===== src/rtl/bmi_comparator.sv =====
// bmi_comparator: classifies an 8-bit unsigned BMI category into one of
// underweight / normal / overweight, registers a one-hot class per accepted
// sample and keeps saturating per-class sample counters.
//
// Ports:
//   clk, rst_n        clock, asynchronous active-low reset
//   in_valid          category is valid this cycle
//   category[7:0]     unsigned category value
//   clear             synchronous clear of the three counters (wins over counting)
//   out_valid         one-cycle pulse per accepted sample
//   underweight       last accepted sample <= UNDER_MAX
//   normal            last accepted sample in (UNDER_MAX, NORMAL_MAX]
//   overweight        last accepted sample > NORMAL_MAX
//   zero_flag         last accepted sample was 0
//   under_cnt, normal_cnt, over_cnt  saturating per-class counts
module bmi_comparator #(
   parameter int unsigned UNDER_MAX  = 18,
   parameter int unsigned NORMAL_MAX = 24,
   parameter int unsigned COUNT_W    = 16
) (
   input  logic               clk,
   input  logic               rst_n,
   input  logic               in_valid,
   input  logic [7:0]         category,
   input  logic               clear,
   output logic               out_valid,
   output logic               underweight,
   output logic               normal,
   output logic               overweight,
   output logic               zero_flag,
   output logic [COUNT_W-1:0] under_cnt,
   output logic [COUNT_W-1:0] normal_cnt,
   output logic [COUNT_W-1:0] over_cnt
);

   localparam logic [7:0]         UNDER_LIM  = 8'(UNDER_MAX);
   localparam logic [7:0]         NORMAL_LIM = 8'(NORMAL_MAX);
   localparam logic [COUNT_W-1:0] CNT_MAX    = '1;
   localparam logic [COUNT_W-1:0] CNT_ONE    = COUNT_W'(1);

   logic is_under_c;
   logic is_normal_c;
   logic is_over_c;
   logic is_zero_c;

   // Unsigned class decode of the incoming sample; exactly one class is set.
   always_comb begin
      is_under_c  = (category <= UNDER_LIM);
      is_normal_c = !is_under_c && (category <= NORMAL_LIM);
      is_over_c   = !is_under_c && !is_normal_c;
      is_zero_c   = (category == 8'd0);
   end

   // Registered class outputs; they hold while no sample is accepted.
   always_ff @(posedge clk or negedge rst_n) begin
      if (!rst_n) begin
         out_valid   <= 1'b0;
         underweight <= 1'b0;
         normal      <= 1'b0;
         overweight  <= 1'b0;
         zero_flag   <= 1'b0;
      end else begin
         out_valid <= in_valid;
         if (in_valid) begin
            underweight <= is_under_c;
            normal      <= is_normal_c;
            overweight  <= is_over_c;
            zero_flag   <= is_zero_c;
         end
      end
   end

   // Saturating per-class counters; clear takes priority over counting.
   always_ff @(posedge clk or negedge rst_n) begin
      if (!rst_n) begin
         under_cnt  <= '0;
         normal_cnt <= '0;
         over_cnt   <= '0;
      end else if (clear) begin
         under_cnt  <= '0;
         normal_cnt <= '0;
         over_cnt   <= '0;
      end else if (in_valid) begin
         if (is_under_c && (under_cnt != CNT_MAX))
            under_cnt <= under_cnt + CNT_ONE;
         if (is_normal_c && (normal_cnt != CNT_MAX))
            normal_cnt <= normal_cnt + CNT_ONE;
         if (is_over_c && (over_cnt != CNT_MAX))
            over_cnt <= over_cnt + CNT_ONE;
      end
   end

endmodule


===== config.mk =====
export PLATFORM = asap7
export DESIGN_NAME = bmi_comparator
export DESIGN_NICKNAME = d
export VERILOG_FILES = /design/src/rtl/bmi_comparator.sv
export SDC_FILE = /design/constraint.sdc
export NUM_CORES = 1
export LEC_CHECK = 0
export BUFFER_PORTS_ARGS = -buffer_cell BUFx2_ASAP7_75t_R
export CORE_UTILIZATION = 45
export CORNER = TC
export DETAILED_ROUTE_END_ITERATION = 8
export PLACE_DENSITY = 0.72
export SYNTH_ARGS = -nofsm -noshare
export SYNTH_HDL_FRONTEND = slang
export SYNTH_SLANG_ARGS = --single-unit

===== constraint.sdc =====
# times in ps, capacitances in fF
create_clock -name clk -period 268 [get_ports clk]
set_input_delay 13.4 -clock clk [delete_from_list [all_inputs] [get_ports clk]]
set_output_delay 13.4 -clock clk [all_outputs]
set_load 1 [all_outputs]

==> metrics, run 1 <==
outcome finished with violations; violated checks setup timing; Post-DRT Antenna Nets 0; Seq cells post-synth 53; largest cells by area after synthesis DFFASRHQNx1 (43%), INVx1 (5.8%), OR3x1 (4.0%), NOR2x1 (3.8%), AND3x1 (3.6%); ant diodes 0; Cell Pwr Density 4482 nW/um^2; Yosys top cell area share 0.4329; M3 wire length 502 um; # nets final 535; fraction of layout cells with a size suffix above 1 0.4042; Startpoint Class flop; first-pass GRT wire length 1643 um; CP required 311 ps; io pins 65; Vias/cell 6.324; Final Critical Period 277.2 ps; placed cell count 570; Mapped Cells 335; sequential-to-total area share from yosys stat 0.4329; Synth area leader DFFASRHQNx1; Routed WL per cell 1.674 um; Initial Utilization 0.4600; floorplan core area 100.9 sq um; Crit Path Max Fanout 6; FF-to-FF path depth 5; Yosys Warn Count 1; total CTS buffers 5; fin crit share 1.034; Slew headroom 0.4865; most common cell in the netlist INVx1; max incr delay on CP 70 ps; worst skew pair latency 58 ps; die area 147.7 sq um; Worst-Margin Slew 164.3 ps; max cap viols 0; Setup crit end under_cnt[2]; DR iter-0 viols 95; CTS Sinks 53; setup violators final 13; placer congestion estimate 0.5447; post-synth cell types 34; final wirelength 998 um; Mapped Area 46.41 sq um; die span in y 12.16 um; worst ir drop on vdd 2.789 mV; post-route setup slack -9.198 ps; WHS 4.059 ps; Root Buffer Master BUFx2; leading register cell type out of synthesis DFFASRHQNx1; Final Skew 5.642 ps; CTS tree done; Syn Area/Cell 0.1385 sq um; largest net degree at the start of global routing 54; Clk pin slew, worst setup/hold paths 46 ps; Pins Over Slew Limit 0; slowest stage cell, crit path DFFASRHQNx1; DRT M2 WL 371 um; FF-to-FF End under_cnt[2]; Post-synth top cells INVx1 (62), DFFASRHQNx1 (53), OR3x1 (21), NOR2x1 (20), AND3x1 (19); Peak Freq 3608 MHz; Port Buffers 64; LEAKAGE 54.91 nW; gr ovfl total 0; Area Growth Syn to Fin 33.65%; Async SR Flop Fraction 1.000; Max clock buf depth 2; worst r2r src under_cnt[11]; Chip Width 12.16 um; detailed-route via count 3769; drt drc 0; detailed-placement wirelength estimate 730.9 um; Max H-tree Level 2; routed wl M4 94 um; site row count 37; RSZ-0062 raised after global routing yes; Critical Path End Type flop; Final Util 0.6148; reg2reg setup slack -9 ps; number of stages on the worst setup path 5; CP Cell Sequence OR4x1 -> OR4x2 -> OA211x2 -> XNOR2x2 -> AND2x2; Crit Path Category flop to flop; Total GRT Usage 0.08352; Hold Crit Class primary input to flop; WP buf/inv 0; crit-path leading delay family simple AND/OR/NAND/NOR gates; Final Hold Viols 0; WP data arrival 321 ps; drt pass-1 iters 4; fin cells 596; Crit. Startpoint under_cnt[11]; vias in the first global route 3631
timing repair:
action                                  CTS  global route
hold buffers                             10             0
endpoints found under the setup margin   26            39
setup buffers                             4             5
gates cloned                              1             0
endpoints found under the hold margin    61             0
resized for setup                         4             1
pin swaps                                20            32
power by group:
part | internal, mW | switching, mW | leakage (nW) | total, mW
logic | 0.0136 | 0.0273 | 46.7 | 0.0410
clock network | 0.0349 | 0.0709 | 0.648 | 0.106
registers | 0.130 | 0.000877 | 7.56 | 0.131
registers in the layout (all words and copies together) (netlist names):
name and flops:
out_valid 1, zero_flag 1, overweight 1, over_cnt 16, under_cnt 16, underweight 1, normal 1, normal_cnt 16
logic make-up after synthesis:
group | after synthesis | synth area share
simple gates | 140 | 0.3085
compound gates | 54 | 0.1301
xor+xnor | 14 | 0.04995
flops | 53 | 0.4329
buf+inv | 73 | 0.07760
other cells | 1 | 0.0009425
how the worst min path moves through the flow:
stage                     start    endpoint  slack [ps]  cells past startpoint
finish              category[6]  overweight           4                      4
global placement       in_valid   out_valid          28                      1
global route        category[5]  overweight           3                      4
detailed placement     in_valid   out_valid          29                      1
floorplan                 rst_n      normal          -8                      0
CTS                 category[6]  overweight         0.8                      4
placed cells by master (no fill, tap or decap), types with 3 or more instances in the layout:
cell	count
AO21x2	5
OR5x1	7
NOR3x1	6
OR4x1	11
INVx1	62
OR2x2	7
AND4x1	4
BUFx2	79
AO21x1	17
XNOR2x2	9
OAI21x1	5
TIEHIx1	53
AND3x1	17
OA21x2	5
AND3x2	3
AND5x1	10
OA211x2	7
AND2x2	17
BUFx3	65
NOR2x1	19
NAND2x1	7
AOI21x1	10
OR3x1	21
XNOR2x1	5
DFFASRHQNx1	53
per-layer routing:
layer  GRT usage  up-vias  share of wire
M2        0.1886     2047           0.37
M5       0.02140        0          0.030
M1             -     1457              -
M7             0        -              0
M4       0.02365       36          0.094
M3        0.1741      229           0.50
M6             0        0              0
per-stage QoR:
step / power [mW] / area, sq um / setup TNS (ps) / setup WS [ps]
2_1_floorplan: 0.1598 / 48.77 / -198.1 / -15.34
3_3_place_gp: 0.1746 / 59.54 / -61.97 / -7.674
3_5_place_dp: 0.1749 / 59.54 / -130.5 / -12.01
4_1_cts: 0.2792 / 61.57 / -56.07 / -9.387
5_1_grt: 0.2885 / 62.02 / -187.2 / -15.18
6_report: 0.2780 / 62.02 / -67.18 / -9.198
tightest hold or removal path, delay by kind of cell:
kind / cells / cell delay [ps]
buf+inv: 1 / 17
simple gates: 2 / 29
compound gates: 1 / 25
area by class of cell:
class                   instances  area, sq um
clock buffers                   6       0.5686
fillers                       579        38.86
inverters                      62        2.712
multi-input cells             209        23.09
flip-flops and latches         53        20.09
well taps                      74        2.158
tie cells                      53        2.318
repair buffers                139        11.08
(Power assumes the default switching activity.)
==> run 2: changes to the inputs <==
--- a/config.mk
+++ b/config.mk
@@ -6,10 +6,13 @@
 export NUM_CORES = 1
 export LEC_CHECK = 0
 export BUFFER_PORTS_ARGS = -buffer_cell BUFx2_ASAP7_75t_R
+export CAP_MARGIN = 30
+export CELL_PAD_IN_SITES_DETAIL_PLACEMENT = 0
+export CELL_PAD_IN_SITES_GLOBAL_PLACEMENT = 1
 export CORE_UTILIZATION = 45
 export CORNER = TC
 export DETAILED_ROUTE_END_ITERATION = 8
-export PLACE_DENSITY = 0.72
+export PLACE_DENSITY = 0.84
 export SYNTH_ARGS = -nofsm -noshare
 export SYNTH_HDL_FRONTEND = slang
 export SYNTH_SLANG_ARGS = --single-unit
==> constraint.sdc (replaced) <==
# times in ps, capacitances in fF
create_clock -name clk -period 350 [get_ports clk]
set_input_delay 17.5 -clock clk [delete_from_list [all_inputs] [get_ports clk]]
set_output_delay 17.5 -clock clk [all_outputs]
set_load 1 [all_outputs]
==> run 2 against run 1 <==
  * The run ends with hold timing unresolved
  * Global-route usage down 0.61 points
  * Utilization down 5.9 points
  * Non-clock buffer count down 65
  * Clock skew up 1.6 ps
  * Clock-buffer cell count unchanged
  * Largest power group unchanged
==> metrics, run 2 (synthesis gave the netlist of run 1 again) <==
Cell Pwr Density 3879 nW/um^2; detailed-route via count 3462; LEAKAGE 41.98 nW; Setup Buffers After CTS 0; largest net degree at the start of global routing 54; Clk pin slew, worst setup/hold paths 50 ps; FF-to-FF path depth 5; Crit Path Category flop to flop; M3 wire length 437 um; die area 147.7 sq um; gr ovfl total 0; Chip Width 12.16 um; reg2reg setup slack 38 ps; WP data arrival 357 ps; Max H-tree Level 2; Area after DPL 54.79 sq um; worst ir drop on vdd 1.634 mV; DR iter-0 viols 57; setup TNS 0 ps; Area Growth Syn to Fin 20.86%; Slew headroom 0.2401; Total GRT Usage 0.07738; CP required 395 ps; commonest non-fill, non-tap cell in the layout BUFx2; # nets final 469; most frequent cells in the layout BUFx2 (77), INVx1 (62), DFFASRHQNx1 (53), TIEHIx1 (53), OR3x1 (21); Post-DRT Antenna Nets 0; RSZ-0062 raised after global routing no; Hold Crit Class primary input to asynchronous set/reset pin; worst skew pair latency 61 ps; io pins 65; outcome finished with violations; total CTS buffers 5; Worst-Margin Slew 243.2 ps; ant diodes 0; Final Util 0.5560; placer congestion estimate 0.5230; Vias/cell 6.508; Final Hold Viols 4; final wirelength 920 um; CTS Sinks 53; Final Critical Period 311.9 ps; Routed WL per cell 1.729 um; routed wl M4 74 um; DRT M2 WL 373 um; Crit Path Max Fanout 9; setup violators final 0; Fillers 616; violated checks hold timing; floorplan core area 100.9 sq um; first-pass GRT wire length 1519 um; Startpoint Class flop; Max clock buf depth 2; Critical Path End Type flop; Port Buffers 64; Pins Over Slew Limit 0; worst r2r src normal_cnt[0]; FF-to-FF End normal_cnt[8]; Peak Freq 3206 MHz; WHS -2.831 ps; max cap viols 0; Root Buffer Master BUFx2; drt pass-1 iters 3; CTS tree done; Finished Cell Area 56.09 sq um; fraction of layout cells with a size suffix above 1 0.3079; site row count 37; die span in y 12.16 um; biggest regs normal_cnt x16, over_cnt x16, under_cnt x16; Max Used Layer M5; detailed-placement wirelength estimate 682.2 um; Final Skew 7.232 ps; drt drc 0; fin crit share 0.8912; Initial Utilization 0.4600; vias in the first global route 3261
==> run 2: per-layer routing <==
| layer | track usage | vias up |
|---|---|---|
| M7 | 0 | - |
| M6 | 0 | 0 |
| M5 | 0.02362 | 0 |
| M4 | 0.02419 | 38 |
| M3 | 0.1507 | 187 |
| M2 | 0.1820 | 1917 |
| M1 | - | 1320 |
==> run 2: metrics by stage <==
stage	power, mW	setup slack (ps)	instances	hold WS, ps
2_1_floorplan	0.1221	63.37	387	-3.663
3_3_place_gp	0.1313	47.10	516	39.19
3_5_place_dp	0.1314	41.12	516	39.62
4_1_cts	0.2198	39.15	532	1.140
5_1_grt	0.2264	29.94	532	2.585
6_report	0.2175	38.09	532	-2.831
==> run 2: worst max-delay path, stage by stage (launching register included) <==
cell and delay (ps):
DFFASRHQNx1 87, OR4x1 57, OR2x2 32, OR5x1 72, AND4x1 32, AOI211x1 16
==> run 2: cell type report <==
cell class / count / area (sq um) / share of cell area
Inverter: 62 / 2.712 / 0.04835
Multi-Input combinational cell: 208 / 22.67 / 0.4042
Timing Repair Buffer: 74 / 5.424 / 0.09670
Clock buffer: 6 / 0.5686 / 0.01014
Tap cell: 74 / 2.158 / 0.03847
Sequential cell: 53 / 20.09 / 0.3582
Clock inverter: 2 / 0.1458 / 0.002599
Tie cell: 53 / 2.318 / 0.04133
==> run 2: power by group <==
part           switching (mW)  total (mW)  internal (mW)  leakage (nW)
registers             0.00131       0.101         0.0998          7.56
logic                  0.0193      0.0273        0.00796          33.6
clock network          0.0601      0.0892         0.0291         0.801
total                  0.0806       0.218          0.137          42.0
==> run 2: worst max-delay path by stage <==
stage,from,end,cells past startpoint,slack (ps)
finish,normal_cnt[0],normal_cnt[8],5,38
global route,normal_cnt[0],normal_cnt[8],5,30
CTS,normal_cnt[0],normal_cnt[8],5,39
detailed placement,normal_cnt[0],normal_cnt[6],5,41
global placement,normal_cnt[0],normal_cnt[4],5,47
floorplan,over_cnt[11],over_cnt[0],5,63
==> run 2: timing repair <==
item	CTS	global route
hold endpoints to repair	10	0
endpoints found under the setup margin	0	0
hold buffers	8	0
gates resized for setup	0	0
==> run 3: changes to the inputs <==
--- a/config.mk
+++ b/config.mk
@@ -9,6 +9,7 @@
 export CAP_MARGIN = 30
 export CELL_PAD_IN_SITES_DETAIL_PLACEMENT = 0
 export CELL_PAD_IN_SITES_GLOBAL_PLACEMENT = 1
+export CORE_ASPECT_RATIO = 0.6
 export CORE_UTILIZATION = 45
 export CORNER = TC
 export DETAILED_ROUTE_END_ITERATION = 8
==> run 3 against run 2 <==
  * The flow still finishes with violations (hold timing)
  * Cell count fell by 3.2%
  * Clock skew fell by 3.8 ps
  * Largest power group unchanged
  * Flip-flop and latch count did not move
  * Worst hold slack got worse by 1.6 ps
  * Routed wire length rose by 5.7%
  * Sequential power barely moved
  * Design area fell by 0.52%
  * Clock power rose by 8.0%
  * Via count rose by 3.5%
  * Largest cell class unchanged
  * Critical path depth did not move
  * Sequential share of layout area rose by 0.19 points
  * Combinational power barely moved
==> metrics, run 3 (synthesis gave the netlist of run 1 again) <==
outcome finished with violations; violated checks hold timing; Post-DRT Antenna Nets 0; Worst-Margin Slew 253.4 ps; sequential share of power 0.451; routed wl M4 124 um; Crit Path Max Fanout 9; # nets final 470; fin crit share 0.8879; CP Cell Sequence OR4x1 -> OR2x2 -> OR5x1 -> AND5x1 -> AO21x2; CTS tree done; Final Critical Period 310.8 ps; CTS Sinks 53; worst ir drop on vdd 1.708 mV; sw frac 0.3444; slowest stage cell, crit path DFFASRHQNx1; Vias/cell 6.959; setup TNS 0 ps; Power Internal 147.7 uW; Routed WL per cell 1.887 um; setup violators final 0; placer congestion estimate 0.5509; post_cts resized 0; worst r2r src normal_cnt[2]; DRT M2 WL 407 um; Pins Over Slew Limit 0; max incr delay on CP 79 ps; vias in the first global route 3265; io pins 65; Fillers 562; Psw 77.61 uW; Max H-tree Level 2; reg2reg setup slack 39 ps; Peak Freq 3218 MHz; FF-to-FF path depth 5; DR iter-0 viols 105; WHS -4.402 ps; Area Growth Syn to Fin 20.23%; Chip Width 15.11 um; Initial Utilization 0.4697; largest net degree at the start of global routing 54; Crit Path Category flop to flop; biggest regs normal_cnt x16, over_cnt x16, under_cnt x16; Finished Cell Area 55.80 sq um; first-pass GRT wire length 1584 um; die area 149.1 sq um; area taken by multi-input logic gates 22.67 sq um; Clk pin slew, worst setup/hold paths 28 ps; Total GRT Usage 0.08194; Cell Pwr Density 4039 nW/um^2; final wirelength 972 um; total CTS buffers 5; max cap viols 0; RSZ-0062 raised after global routing no; Critical Path End Type flop; M3 wire length 411 um; overall power 225.4 uW; Comb power frac 0.122; Setup Buffers After CTS 0; most frequent cells in the layout BUFx2 (71), INVx1 (62), DFFASRHQNx1 (53), TIEHIx1 (53), OR3x1 (21); LEAKAGE 42.64 nW; drt drc 0; Max clock buf depth 2; CTS Hold Bufs 6; Startpoint Class flop; WP data arrival 368 ps; gr ovfl total 0; FF-to-FF End normal_cnt[5]; storage element area 20.09 sq um; clock network power share 0.427; detailed-placement wirelength estimate 734.8 um; Final Hold Viols 3; Slew headroom 0.2082; commonest non-fill, non-tap cell in the layout BUFx2; Hold Crit Class primary input to asynchronous set/reset pin; Final Skew 3.454 ps; Root Buffer Master BUFx4; site row count 28; fraction of layout cells with a size suffix above 1 0.3094; floorplan core area 98.79 sq um; drt pass-1 iters 4; detailed-route via count 3584; Port Buffers 64; Area after DPL 54.53 sq um; die span in y 9.866 um; CP required 407 ps; worst skew pair latency 59 ps; ant diodes 0
## run 3: area by class of cell
class / count / share of cell area
sequential: 53 / 0.3601
timing repair buffer: 75 / 0.09929
tap: 56 / 0.02927
clock buffer: 7 / 0.01359
tie: 53 / 0.04155
clock inverter: 1 / 0.001307
multi-input combinational: 208 / 0.4063
inverter: 62 / 0.04860
## run 3: critical path, delay by kind of cell, from the launching register on
family           cells  cell delay [ps]
AND/OR/NAND/NOR      4              204
flip-flops           1               79
AO/OA/AOI/OAI        1               25
## run 3: worst max path at each step
stage | start | end | slack [ps] | cells past startpoint
2_1_floorplan | over_cnt[11] | over_cnt[0] | 63 | 5
3_3_place_gp | normal_cnt[2] | normal_cnt[2] | 51 | 5
3_5_place_dp | normal_cnt[2] | normal_cnt[5] | 43 | 5
4_1_cts | normal_cnt[2] | normal_cnt[5] | 42 | 5
5_1_grt | over_cnt[11] | over_cnt[0] | 35 | 5
6_report | normal_cnt[2] | normal_cnt[5] | 39 | 5
## run 3: layer usage
layer,track usage,vias up,part of all wire
M7,0,-,0
M6,0,0,0
M5,0.02190,0,0.029
M4,0.03353,42,0.13
M3,0.1362,272,0.42
M2,0.2140,1944,0.42
M1,-,1326,-
## run 3: power by group through the flow
| stage | registers, mW | logic, mW | clock network, mW |
|---|---|---|---|
| 2_1_floorplan | 0.105 | 0.0171 | 0 |
| 3_3_place_gp | 0.105 | 0.0264 | 0 |
| 3_5_place_dp | 0.105 | 0.0265 | 0 |
| 4_1_cts | 0.102 | 0.0273 | 0.0985 |
| 5_1_grt | 0.102 | 0.0292 | 0.104 |
| 6_report | 0.102 | 0.0274 | 0.0963 |
## run 3: stage by stage
step                setup slack (ps)  cells    util
finish                         39.23    515  0.5648
detailed placement             43.42    501  0.5519
global route                   35.19    515  0.5648
floorplan                      63.37    387       -
global placement               50.52    501  0.5519
CTS                            42.00    515  0.5648
